==> src/rtl/jk_exciter_if.sv <==
// Request-side bundle for jk_exciter: target handshake and status.
// The requester uses master; the exciter uses slave.
interface jk_exciter_if #(
  parameter int WIDTH = 4
);
  logic             tgt_valid;
  logic             tgt_ready;
  logic [WIDTH-1:0] tgt;
  logic             done;
  logic             err;
  logic             busy;

  modport master (
    output tgt_valid,
    output tgt,
    input  tgt_ready,
    input  done,
    input  err,
    input  busy
  );

  modport slave (
    input  tgt_valid,
    input  tgt,
    output tgt_ready,
    output done,
    output err,
    output busy
  );
endinterface

==> src/rtl/jk_exciter.sv <==
// Drives a bank of JK flip-flops toward a requested state,
// verifying through q feedback and re-driving on failure.
module jk_exciter #(
  parameter int WIDTH      = 4,
  parameter int MAX_RETRY  = 3,
  parameter int USE_TOGGLE = 0
) (
  input  logic               clk,
  input  logic               rst_n,
  jk_exciter_if.slave        req,
  input  logic [WIDTH-1:0]   q_fb,
  output logic [2*WIDTH-1:0] jk
);

  typedef enum logic [1:0] {
    IDLE,
    DRIVE,
    CHECK
  } state_e;

  localparam logic [2:0] RETRY_MAX = 3'(MAX_RETRY);

  state_e             state_q, state_d;
  logic [2*WIDTH-1:0] jk_q, jk_d;
  logic [WIDTH-1:0]   tgt_q, tgt_d;
  logic [2:0]         retry_q, retry_d;
  logic               done_q, done_d;
  logic               err_q, err_d;

  // Per-bit excitation: hold matching bits, set/reset or toggle the rest.
  function automatic logic [2*WIDTH-1:0] excite(
    input logic [WIDTH-1:0] t,
    input logic [WIDTH-1:0] q
  );
    logic [2*WIDTH-1:0] e;
    e = '0;
    for (int i = 0; i < WIDTH; i++) begin
      if (t[i] != q[i]) begin
        if (USE_TOGGLE != 0) e[2*i +: 2] = 2'b11;
        else                 e[2*i +: 2] = {t[i], ~t[i]};
      end
    end
    return e;
  endfunction

  // Next-state: accept in IDLE, one-cycle drive, one-cycle check.
  always_comb begin
    state_d = state_q;
    jk_d    = jk_q;
    tgt_d   = tgt_q;
    retry_d = retry_q;
    done_d  = 1'b0;
    err_d   = err_q;
    unique case (state_q)
      IDLE: begin
        jk_d = '0;
        if (req.tgt_valid) begin
          tgt_d   = req.tgt;
          jk_d    = excite(req.tgt, q_fb);
          retry_d = '0;
          err_d   = 1'b0;
          state_d = DRIVE;
        end
      end
      DRIVE: begin
        jk_d    = '0;
        state_d = CHECK;
      end
      CHECK: begin
        if (q_fb == tgt_q) begin
          done_d  = 1'b1;
          state_d = IDLE;
        end else if (retry_q < RETRY_MAX) begin
          retry_d = retry_q + 3'd1;
          jk_d    = excite(tgt_q, q_fb);
          state_d = DRIVE;
        end else begin
          err_d   = 1'b1;
          state_d = IDLE;
        end
      end
      default: begin
        jk_d    = '0;
        state_d = IDLE;
      end
    endcase
  end

  // State and registered outputs; reset clears jk without a clock.
  always_ff @(posedge clk or negedge rst_n) begin
    if (!rst_n) begin
      state_q <= IDLE;
      jk_q    <= '0;
      tgt_q   <= '0;
      retry_q <= '0;
      done_q  <= 1'b0;
      err_q   <= 1'b0;
    end else begin
      state_q <= state_d;
      jk_q    <= jk_d;
      tgt_q   <= tgt_d;
      retry_q <= retry_d;
      done_q  <= done_d;
      err_q   <= err_d;
    end
  end

  assign jk            = jk_q;
  assign req.done      = done_q;
  assign req.err       = err_q;
  assign req.busy      = (state_q != IDLE);
  assign req.tgt_ready = (state_q == IDLE);

endmodule

==> src/flat_wrapper.sv <==
// flat-port wrapper written by rule: the top's interface ports become plain ports
module jk_exciter_flat 
#(
  parameter int WIDTH      = 4,
  parameter int MAX_RETRY  = 3,
  parameter int USE_TOGGLE = 0
)
  (clk, rst_n, q_fb, jk, req_tgt_valid, req_tgt, req_tgt_ready, req_done, req_err, req_busy);
  jk_exciter_if #(.WIDTH(WIDTH)) req_i ();
  input  logic clk;
  input  logic rst_n;
  input  logic [WIDTH-1:0] q_fb;
  output logic [2*WIDTH-1:0] jk;
  input wire logic [$bits(req_i.tgt_valid)-1:0] req_tgt_valid;
  input wire logic [$bits(req_i.tgt)-1:0] req_tgt;
  output wire logic [$bits(req_i.tgt_ready)-1:0] req_tgt_ready;
  output wire logic [$bits(req_i.done)-1:0] req_done;
  output wire logic [$bits(req_i.err)-1:0] req_err;
  output wire logic [$bits(req_i.busy)-1:0] req_busy;
  assign req_i.tgt_valid = req_tgt_valid;
  assign req_i.tgt = req_tgt;
  assign req_tgt_ready = req_i.tgt_ready;
  assign req_done = req_i.done;
  assign req_err = req_i.err;
  assign req_busy = req_i.busy;
  jk_exciter #(.WIDTH(WIDTH), .MAX_RETRY(MAX_RETRY), .USE_TOGGLE(USE_TOGGLE)) u_core (.clk(clk), .rst_n(rst_n), .req(req_i), .q_fb(q_fb), .jk(jk));
endmodule
==> config.mk <==
export PLATFORM = asap7
export DESIGN_NAME = jk_exciter_flat
export DESIGN_NICKNAME = d
export VERILOG_FILES = /design/src/rtl/jk_exciter_if.sv /design/src/rtl/jk_exciter.sv /design/src/flat_wrapper.sv
export SDC_FILE = /design/constraint.sdc
export NUM_CORES = 1
export LEC_CHECK = 0
export BUFFER_PORTS_ARGS = -buffer_cell BUFx2_ASAP7_75t_R
export CAP_MARGIN = 5
export CORE_ASPECT_RATIO = 1.2
export CORE_MARGIN = 1
export CORE_UTILIZATION = 58
export CORNER = BC
export CTS_CLUSTER_SIZE = 12
export DETAILED_ROUTE_END_ITERATION = 12
export GPL_TIMING_DRIVEN = 0
export PLACE_DENSITY = 0.85
export SYNTH_ARGS = -nofsm -noshare
export SYNTH_HDL_FRONTEND = slang
export SYNTH_SLANG_ARGS = --single-unit
export TNS_END_PERCENT = 100
==> constraint.sdc <==
# times in ps, capacitances in fF
create_clock -name clk -period 530 [get_ports clk]
set_clock_uncertainty 5 [all_clocks]
set_input_delay 79.5 -clock clk [delete_from_list [all_inputs] [get_ports clk]]
set_output_delay 79.5 -clock clk [all_outputs]
set_load 2 [all_outputs]
After elaboration in Yosys (flattened, before gate mapping)

Index checks and enable logic that the tools add are counted.

Bits in registers: 19
Input bits: 11
Output and inout port bits: 12
Logic and storage cells: 64

$add $sub $neg: 1
$lt $le $gt $ge: 1
Equality and inequality tests: 15
Mux-type cells: 26
Bitwise operators: 8
Reductions and logical operators: 7

Operators by type and width:

| cell                                                  | number |
|---|---|
| two-way mux 8 bit                                     | 3 |
| two-way mux 2 bit                                     | 10 |
| case mux 8 bit (2 select lines)                       | 1 |
| two-way mux 3 bit                                     | 3 |
| inequality test 1 bit                                 | 8 |
| NOT 1 bit                                             | 8 |
| AND reduction 4 bit                                   | 2 |
| two-way mux 1 bit                                     | 6 |
| inequality test 2 bit, second input constant          | 3 |
| case mux 2 bit (3 select lines)                       | 1 |
| case mux 3 bit (2 select lines)                       | 1 |
| == test 4 bit                                         | 1 |
| AND reduction 2 bit                                   | 2 |
| nonzero test 2 bit                                    | 2 |
| adder 3 x 1 -> 3 bit, second input constant           | 1 |
| < comparator 3 x 2 -> 1 bit, second input constant    | 1 |
| == test 2 x 1 -> 1 bit, second input constant         | 1 |
| == test 2 bit, second input constant                  | 1 |
| zero test 2 bit                                       | 1 |
| inequality test 2 x 1 -> 1 bit, second input constant | 1 |
| case mux 1 bit (2 select lines)                       | 1 |

Longest topological paths before layout

Gate-level depths: netlist of the first run.

Depth in word-level cells: 5
Depth in mapped cells: 7
Mapped depth without buffers: 5

Worst setup path after synthesis of the first run

Ideal clock, no wire load.

Path kind: input to register
Start point: in q_fb[2]
End point: reg u_core.jk_q[1], in the netlist u_core.jk[1]
Setup time: 15.3 ps
Data arrival time: 191.2 ps
Data required time: 509.7 ps
Path slack: 318.6 ps
Cell stages on the path: 6
Path buffers: 1
Cell sequence: XOR2x2 > OA21x2 > AO32x2 > BUFx6f > OR4x1 > OAI21x1

Cells in the longest elaborated chain, start to end: 3

RTL lines:

| what                                   | line               | source |
|---|---|---|
| start, declared                        | flat_wrapper.sv:12 | `input logic [WIDTH-1:0] q_fb;` |
| == test 4 bit                          | jk_exciter.sv:70   | `if (q_fb == tgt_q) begin` |
| inequality test 2 bit (no source line) | --                 |  |
| AND reduction 2 bit (no source line)   | --                 |  |
| end signal, assigned                   | jk_exciter.sv:100  | `jk_q <= jk_d;` |
| end, declared                          | jk_exciter.sv:24   | `logic [2*WIDTH-1:0] jk_q, jk_d;` |

No other way between the ends.
A chain may end at the register's enable or synchronous reset.

Worst setup path in the final report of the first run

Start point: reg u_core.state_q[0]
End point: out req_tgt_ready

Cells in the longest elaborated chain, start to end: 1

RTL lines:

| what                   | line               | source |
|---|---|---|
| start, declared        | jk_exciter.sv:23   | `state_e state_q, state_d;` |
| start signal, assigned | jk_exciter.sv:99   | `state_q <= state_d;` |
| zero test 2 bit        | jk_exciter.sv:112  | `assign req.tgt_ready = (state_q == IDLE);` |
| end, declared          | flat_wrapper.sv:16 | `output wire logic [$bits(req_i.tgt_ready)-1:0] req_tgt_ready;` |

No other way between the ends.

==> results of run 1 <==
==> state kept, by name (all words and copies together), names as in the netlist <==
register and count:
u_core.jk 8, u_core.tgt_q 4, u_core.retry_q 3, u_core.state_q 2
u_core.req.done 1, u_core.req.err 1
==> synth_stat cells (2+ instances only) <==
cell / n
AO21x1: 5
AO32x1: 4
BUFx6f: 2
DFFASRHQNx1: 19
INVx1: 17
NAND2x1: 8
NOR2x1: 4
OA21x2: 9
OAI21x1: 11
OR3x1: 4
XOR2x2: 2
==> power by group through the flow <==
| stage | registers (uW) | clock network, uW | logic (uW) |
|---|---|---|---|
| after floorplan | 87.6 | 0 | 105 |
| after global placement | 88.7 | 0 | 128 |
| after detailed placement | 89.5 | 0 | 129 |
| after CTS | 87.9 | 26.8 | 130 |
| after global routing | 89.3 | 28.6 | 135 |
| final | 88.0 | 26.5 | 129 |
==> layout by cell type (no fill, tap or decap), drive strengths merged <==
cell and count:
XOR2 3, DFFASRHQN 19, AND2 1, AO32 5, OAI21 11, OA21 9
OA22 1, OA33 1, NAND2 8, BUF 30, AND3 2, INV 19
NOR2 5, AND4 1, TIEHI 19, NAND3 1, OR3 4, AO21 5
OR4 1
==> per-stage QoR <==
step / util / hold slack [ps] / std cells / worst slack, ps / power [uW]
6_report: 0.758 / 33.1 / 185 / 301 / 244
4_1_cts: 0.758 / 33.5 / 185 / 301 / 245
3_3_place_gp: 0.746 / 32.9 / 181 / 297 / 217
2_1_floorplan: - / 31.9 / 119 / 319 / 193
3_5_place_dp: 0.746 / 33.2 / 181 / 297 / 219
5_1_grt: 0.758 / 34.4 / 185 / 297 / 253
==> path summary, 6_finish.rpt <==
path	from	end	slack, ps	cells after the start
worst max-delay path	u_core.state_q[0]	req_tgt_ready	301	4
worst min-delay path	u_core.jk[5]	u_core.jk[5]	33	1
worst max register to register	u_core.state_q[0]	u_core.jk[0]	332	6
worst min register to register	u_core.jk[5]	u_core.jk[5]	33	1
max in group asynchronous	rst_n	u_core.tgt_q[1]	462	1
min in group asynchronous	rst_n	u_core.state_q[1]	45	1
==> layer usage <==
metal  track usage  share of wire  wire length (um)  up-vias
M5          0.0293          0.046                12        0
M1               -              -                 -      402
M6               0              0                 0        0
M3           0.145           0.51               134       68
M7               0              0                 0        -
M4          0.0242          0.096                25       14
M2           0.142           0.34                88      545
==> cell type report <==
class                           instances  area [um^2]
Timing Repair Buffer                   22         1.60
Buffer                                  4        0.496
Tie cell                               19        0.831
Fill cell                             122         6.01
Clock buffer                            4        0.292
Multi-Input combinational cell         58         6.27
Sequential cell                        19         7.20
Inverter                               19        0.919
Tap cell                               40         1.17
==> cell families (layout without fill, tap and decap cells) <==
family	after synthesis	after routing
AND/OR/NAND/NOR	23	23
buffers and inverters	23	49
other	1	19
flip-flops	19	19
AO/OA/AOI/OAI	32	32
XOR/XNOR	3	3
==> flow_summary.toml, run 1 <==
[die]
die_area_um2 = 50.1
fp.coreArea_um2 = 24.8
dieWidth_um = 6.63
boundaryPins = 23
dieHeight_um = 7.56
start_util = 0.602
num_rows = 20

[sta]
final_hold_viol_count = 0
max_freq_mhz = 4360
period_share = 0.433
rsz0062_at_grt = "false"
worst_pin_slew_ps = 59.5
setup_tns_ps = 0
period_needed_ps = 229
setup_viol = 0
drv_slew = 0
relSlewSlack = 0.814

[clock_network]
cts_buffers = 3
ctsResizeCount = 0
cts.sinks = 19
cts_buffer_depth = 2
cts.clk_slew.worst_paths_ps = 24
clock-root-buffer = "BUFx2"
cts_tree = "done"
postCtsSetupBuffers = 0
cts_max_level = 1
clk_latency_ps = 34
holdBufCountCts = 0

[worst_setup_path]
critPathCaptureType = "primary output"
arrival_ps = 145
cp_slowest_cell = "DFFASRHQNx1"
crit_chain = "BUFx4f, NAND2x1, INVx1, BUFx2"
cp_num_buf_inv = 3
cp.required_ps = 446
cpLargestDelayFamily = "flip-flops"
worst_setup_path_start_kind = "flip-flop"
crit_type = "reg2out"
crit_path_max_fanout = 10
max_stage_delay_ps = 53

[final_layout]
nets = 157
finalInstanceArea_um2 = 18.8
drive_gt1_frac = 0.338
syn_to_final_growth_pct = 25.8
diodes = 0

[outcome]
status = "finished clean"

[global_routing]
grt_pass1_wl_um = 443
overflow = 0
grt_util_all_layers = 0.0694
grt_max_degree = 20
first_global_vias = 1028

[synth]
synth_ff_type = "DFFASRHQNx1"
synth_area_leaders = "DFFASRHQNx1 48%, OAI21x1 8.6%, OA21x2 6.2%"
async_reset_ff_frac = 1.00
synth-compound-area-share = 0.236
synth.cell_area_um2 = 14.9
ys_seq_area_frac = 0.482
syn_area_per_cell_um2 = 0.148
synth_top_area_share = 0.482
synthAdderAreaFrac = 0
ys_seq_elements = 19
synth-simple-area-share = 0.150
ys_warn_count = 1
synth_largest_area_cell = "DFFASRHQNx1"
synth_xor_area_frac = 0.0332
synth_comb_area_leader = "compound AO/OA/AOI/OAI gates"
ys_types = 27
netlist_instances = 101

[pwr]
p_per_area_nw_per_um2 = 13000
combPwrFrac = 0.530
p_clk_frac = 0.109
ir_drop_mv = 5.35
switching_share = 0.414
seq_power_share = 0.361
cell_internal_pwr_uw = 143
power.switching_uw = 101
power_leakage_uw = 0.00883

[detailed_routing]
via_count = 1029
ant_nets = 0
via_per_inst = 5.56
route.detailed.drc = 0
firstDrtPassIters = 2
routed_wl_um = 261
first_iter_violations = 6
wl_per_cell_um = 1.41

[place]
placed_area_um2 = 18.5
place_congestion = 0.477
io_buffers = 22
post-dp-hpwl_um = 200

[flow_run]
max_cap_violations = 0

[hold_path]
min_path_type = "reg2reg"
No activity file was read; power rests on OpenSTA's default activity.
==> run 2: changes to the inputs <==
--- a/config.mk
+++ b/config.mk
@@ -5,16 +5,17 @@
 export SDC_FILE = /design/constraint.sdc
 export NUM_CORES = 1
 export LEC_CHECK = 0
+export ABC_AREA = 1
 export BUFFER_PORTS_ARGS = -buffer_cell BUFx2_ASAP7_75t_R
 export CAP_MARGIN = 5
 export CORE_ASPECT_RATIO = 1.2
 export CORE_MARGIN = 1
-export CORE_UTILIZATION = 58
+export CORE_UTILIZATION = 50
 export CORNER = BC
 export CTS_CLUSTER_SIZE = 12
 export DETAILED_ROUTE_END_ITERATION = 12
 export GPL_TIMING_DRIVEN = 0
-export PLACE_DENSITY = 0.85
+export PLACE_DENSITY = 0.77
 export SYNTH_ARGS = -nofsm -noshare
 export SYNTH_HDL_FRONTEND = slang
 export SYNTH_SLANG_ARGS = --single-unit
==> constraint.sdc (replaced) <==
# times in ps, capacitances in fF
create_clock -name clk -period 190 [get_ports clk]
set_clock_uncertainty 5 [all_clocks]
set_input_delay 28.5 -clock clk [delete_from_list [all_inputs] [get_ports clk]]
set_output_delay 28.5 -clock clk [all_outputs]
set_load 2 [all_outputs]
==> flow_summary.toml, run 2 <==
[outcome]
status = "finished clean"

[place]
place_congestion = 0.464
io_buffers = 22
placed_cells = 215
placed_area_um2 = 20.9
post-dp-hpwl_um = 217

[sta]
rsz0062_at_grt = "false"
period_share = 0.951
max_freq_mhz = 5530
final_hold_viol_count = 0
drv_slew = 0
period_needed_ps = 181
relSlewSlack = 0.778
worst_pin_slew_ps = 71.1
setup_viol = 0

[final_layout]
post-route-util = 0.664
nets = 191
seq_area_um2 = 7.20
drive_gt1_frac = 0.279
layout_common_cells = "28 x BUFx2, 27 x NAND2x1, 21 x INVx1"
finalInstanceArea_um2 = 21.8
fill_cells = 178
fin_cells = 225
syn_to_final_growth_pct = 26.9
diodes = 0
multi_input_area_um2 = 8.79
layout_commonest_cell = "BUFx2"
largest_register_ffs = 8

[clock_network]
cts_buffers = 3
clk_latency_ps = 34
cts.clk_slew.worst_paths_ps = 24
cts_max_level = 1
cts_buffer_depth = 2
cts_tree = "done"
clock-root-buffer = "BUFx2"
cts.sinks = 19

[synth]
ys_types = 21
syn_area_per_cell_um2 = 0.133
async_reset_ff_frac = 1.00
synth_largest_area_cell = "DFFASRHQNx1"
synthMostInstantiatedCell = "NAND2x1"
synth_ff_type = "DFFASRHQNx1"
ys_warn_count = 1
ys_seq_elements = 19
ys_seq_area_frac = 0.419
synth_top_area_share = 0.419
synth_commonest_cells = "27 x NAND2x1, 22 x INVx1, 19 x DFFASRHQNx1"
netlist_instances = 129
synth_area_leaders = "DFFASRHQNx1 42%, NAND2x1 14%, NOR2x1 7.6%"
synth.cell_area_um2 = 17.2

[die]
die_area_um2 = 62.0
num_rows = 23
start_util = 0.524
boundaryPins = 23
fp.coreArea_um2 = 32.9
dieWidth_um = 7.35
dieHeight_um = 8.43

[global_routing]
grt_pass1_wl_um = 468
overflow = 0
grt_max_degree = 20
grt_util_all_layers = 0.0595
first_global_vias = 1188

[worst_setup_path]
cp_slowest_cell = "DFFASRHQNx1"
crit_end = "u_core.jk[7]"
cp.required_ps = 206
r2r_end = "u_core.jk[7]"
worst_setup_path_start_kind = "flip-flop"
max_stage_delay_ps = 54
setup.worst_path.start = "u_core.tgt_q[1]"
critPathMostFrequentCell = "NAND2x1"
r2r_start = "u_core.tgt_q[1]"
reg2reg_depth = 7
crit_path_max_fanout = 8
arrival_ps = 197
critPathCaptureType = "flip-flop"
worst-r2r-setup-slack_ps = 9
crit_type = "reg2reg"
crit_chain = "XOR2x2, NAND2x1, NOR2x1, AOI21x1, BUFx6f, NAND2x1, NAND2x1"

[detailed_routing]
wl_per_cell_um = 1.23
via_count = 1148
first_iter_violations = 11
wl_m3_um = 141
firstDrtPassIters = 2
route.detailed.drc = 0
routed_wl_um = 276
dr_wl_m4_um = 22
routed.top_layer = "M5"
via_per_inst = 5.10
wl_m2_um = 99
ant_nets = 0

[hold_path]
min_path_type = "in2reg"

[pwr]
power_leakage_uw = 0.0107
p_per_area_nw_per_um2 = 29300
ir_drop_mv = 13.0

[flow_run]
max_cap_violations = 0
-- run 2: cell type report --
class / count / area share
well taps: 46 / 0.0615
plain buffers: 2 / 0.00735
multi-input cells: 84 / 0.403
clock buffers: 4 / 0.0134
inverters: 23 / 0.0474
flip-flops and latches: 19 / 0.330
tie cells: 19 / 0.0381
repair buffers: 28 / 0.0995
-- run 2: worst min path at each step --
stage / startpoint / endpoint / cells after the start
floorplan: rst_n / u_core.jk[0] / 0
global placement: rst_n / u_core.jk[7] / 1
detailed placement: rst_n / u_core.jk[7] / 1
CTS: req_tgt[0] / u_core.tgt_q[0] / 2
global route: req_tgt[0] / u_core.tgt_q[0] / 2
finish: req_tgt[0] / u_core.tgt_q[0] / 2
-- run 2: routing by layer --
layer	GRT usage	vias up
M1	-	476
M2	0.115	614
M3	0.128	44
M4	0.0238	14
M5	0.0230	0
M6	0	0
M7	0	-
-- run 2: what timing repair did --
action                                  CTS  global route
gates cloned                              0             0
endpoints found under the setup margin    8             8
resized for setup                         0             2
pin swaps                                 1             1
setup buffers                             1             4
hold endpoints to repair                 19             0
hold buffers                              1             0
-- run 2: cell families after synthesis --
| family | share of synthesized area |
|---|---|
| other | 0.00254 |
| buffers and inverters | 0.0678 |
| AOI/OAI and AO/OA | 0.165 |
| and+or+nand+nor | 0.308 |
| xor gates and xnor gates | 0.0373 |
| DFF | 0.419 |
-- run 2: power by group --
group	internal (uW)	switching, uW
clock	28.2	46.8
sequential	179	39.6
combinational	144	201
-- run 2: per-stage QoR --
stage          total power [uW]  setup WS [ps]  TNS (ps)  hold WS (ps)
2_1_floorplan               495           4.13         0          6.60
3_3_place_gp                554          -7.73     -53.1          32.7
3_5_place_dp                560          -9.40     -68.9          32.9
4_1_cts                     635          0.168         0          3.28
5_1_grt                     663           3.48         0          2.92
6_report                    639           9.28         0          3.84
-- run 2: critical path, delay by kind of cell, from the launching register on --
family	cells	cell delay [ps]
DFF	1	54
and+or+nand+nor	4	51
xor gates and xnor gates	1	26
buffers and inverters	1	18
AOI/OAI and AO/OA	1	13
==> run 3: changes to the inputs <==
--- a/config.mk
+++ b/config.mk
@@ -15,7 +15,7 @@
 export CTS_CLUSTER_SIZE = 12
 export DETAILED_ROUTE_END_ITERATION = 12
 export GPL_TIMING_DRIVEN = 0
-export PLACE_DENSITY = 0.77
+export PLACE_DENSITY = 0.76
 export SYNTH_ARGS = -nofsm -noshare
 export SYNTH_HDL_FRONTEND = slang
 export SYNTH_SLANG_ARGS = --single-unit
==> flow_summary.toml, run 3 (synthesis results as in run 2) <==
[worst_setup_path]
crit_path_max_fanout = 4
crit_cells = 7
r2r_start = "u_core.tgt_q[1]"
cp_num_buf_inv = 1
reg2reg_depth = 7
r2r_end = "u_core.jk[3]"
setup.worst_path.start = "u_core.tgt_q[1]"
cp.required_ps = 206
crit_end = "u_core.jk[3]"
max_stage_delay_ps = 54
critPathCaptureType = "flip-flop"
arrival_ps = 200
cpLargestDelayFamily = "flip-flops"
worst_setup_path_start_kind = "flip-flop"
worst-r2r-setup-slack_ps = 6
crit_type = "reg2reg"
critPathMostFrequentCell = "NAND2x1"
crit_chain = "XOR2x2, NAND2x1, NOR2x1, AOI21x1, BUFx3, NAND2x1, NAND2x1"
cp_slowest_cell = "DFFASRHQNx1"

[global_routing]
grt_max_degree = 20
grt_pass1_wl_um = 463
grt_util_all_layers = 0.0609
overflow = 0
first_global_vias = 1149

[final_layout]
multi_input_area_um2 = 8.79
post-route-util = 0.664
nets = 191
drive_gt1_frac = 0.279
largest_register_ffs = 8
finalInstanceArea_um2 = 21.8
layout_common_cells = "29 x BUFx2, 27 x NAND2x1, 21 x INVx1"
seq_area_um2 = 7.20
syn_to_final_growth_pct = 26.8
diodes = 0
fill_cells = 184
layout_commonest_cell = "BUFx2"

[pwr]
ir_drop_mv = 13.4
power_uw = 643
p_per_area_nw_per_um2 = 29500
power_leakage_uw = 0.0107

[detailed_routing]
ant_nets = 0
firstDrtPassIters = 2
first_iter_violations = 16
routed_wl_um = 284
via_count = 1141
via_per_inst = 5.07
wl_per_cell_um = 1.26
route.detailed.drc = 0

[place]
place_congestion = 0.475
io_buffers = 22
post-dp-hpwl_um = 222
placed_area_um2 = 20.9
dpl_worst_slack_ps = -13.3

[sta]
setup_viol = 0
max_freq_mhz = 5420
final_hold_viol_count = 0
rsz0062_at_grt = "false"
hold-worst-slack_ps = 4.16
worst_pin_slew_ps = 73.1
drv_slew = 0
period_needed_ps = 184
period_share = 0.971
relSlewSlack = 0.771
setup_ws_ps = 5.59

[die]
num_rows = 23
start_util = 0.524
dieWidth_um = 7.35
fp.coreArea_um2 = 32.9
die_area_um2 = 62.0
dieHeight_um = 8.43
boundaryPins = 23

[outcome]
status = "finished clean"

[hold_path]
min_path_type = "in2reg"
min_from = "req_tgt[2]"

[clock_network]
cts.sinks = 19
cts_tree = "done"
cts.clk_slew.worst_paths_ps = 23
cts_buffer_depth = 2
clk_latency_ps = 33
cts_max_level = 1
cts_buffers = 3
clock-root-buffer = "BUFx2"

[flow_run]
max_cap_violations = 0
[run 3: changes by cell type in the layout (fill, tap and decap cells not counted)]
cell   previous run  this run
BUFx2            28        29
BUFx3             5         4
[run 3: worst min-delay path by stage]
stage	end	depth (start not counted)
2_1_floorplan	u_core.jk[0]	0
3_5_place_dp	u_core.retry_q[0]	1
6_report	u_core.tgt_q[2]	2
3_3_place_gp	u_core.retry_q[0]	1
5_1_grt	u_core.tgt_q[2]	2
4_1_cts	u_core.tgt_q[2]	2
[run 3: power by group]
group | leakage (uW) | total [uW] | switching (uW) | internal, uW
registers | 0.00202 | 216 | 36.6 | 179
clock network | 0.000174 | 73.0 | 44.9 | 28.2
logic | 0.00850 | 354 | 206 | 148
[run 3: stage by stage]
step / std cells / setup TNS [ps]
after global routing: 225 / 0
after floorplan: 147 / 0
final: 225 / 0
after detailed placement: 215 / -96.9
after global placement: 215 / -81.8
after CTS: 223 / 0
[run 3: cell type report]
type	instances	area share
multi-input combinational	84	0.403
sequential	19	0.330
timing repair buffer	28	0.0996
tap	46	0.0615
inverter	23	0.0475
tie	19	0.0381
clock buffer	4	0.0134
buffer	2	0.00668
[run 3: timing repair]
action / CTS / global route
pin swaps: 1 / 0
setup endpoints to repair: 8 / 8
setup buffers: 3 / 2
gates resized for setup: 0 / 1
hold endpoints to repair: 19 / 0
hold buffers: 1 / 0
[run 3: per-layer routing]
| layer | global-route usage | wire length, um |
|---|---|---|
| M7 | 0 | 0 |
| M4 | 0.0168 | 27 |
| M6 | 0 | 0 |
| M5 | 0.0293 | 16 |
| M2 | 0.119 | 91 |
| M3 | 0.132 | 148 |
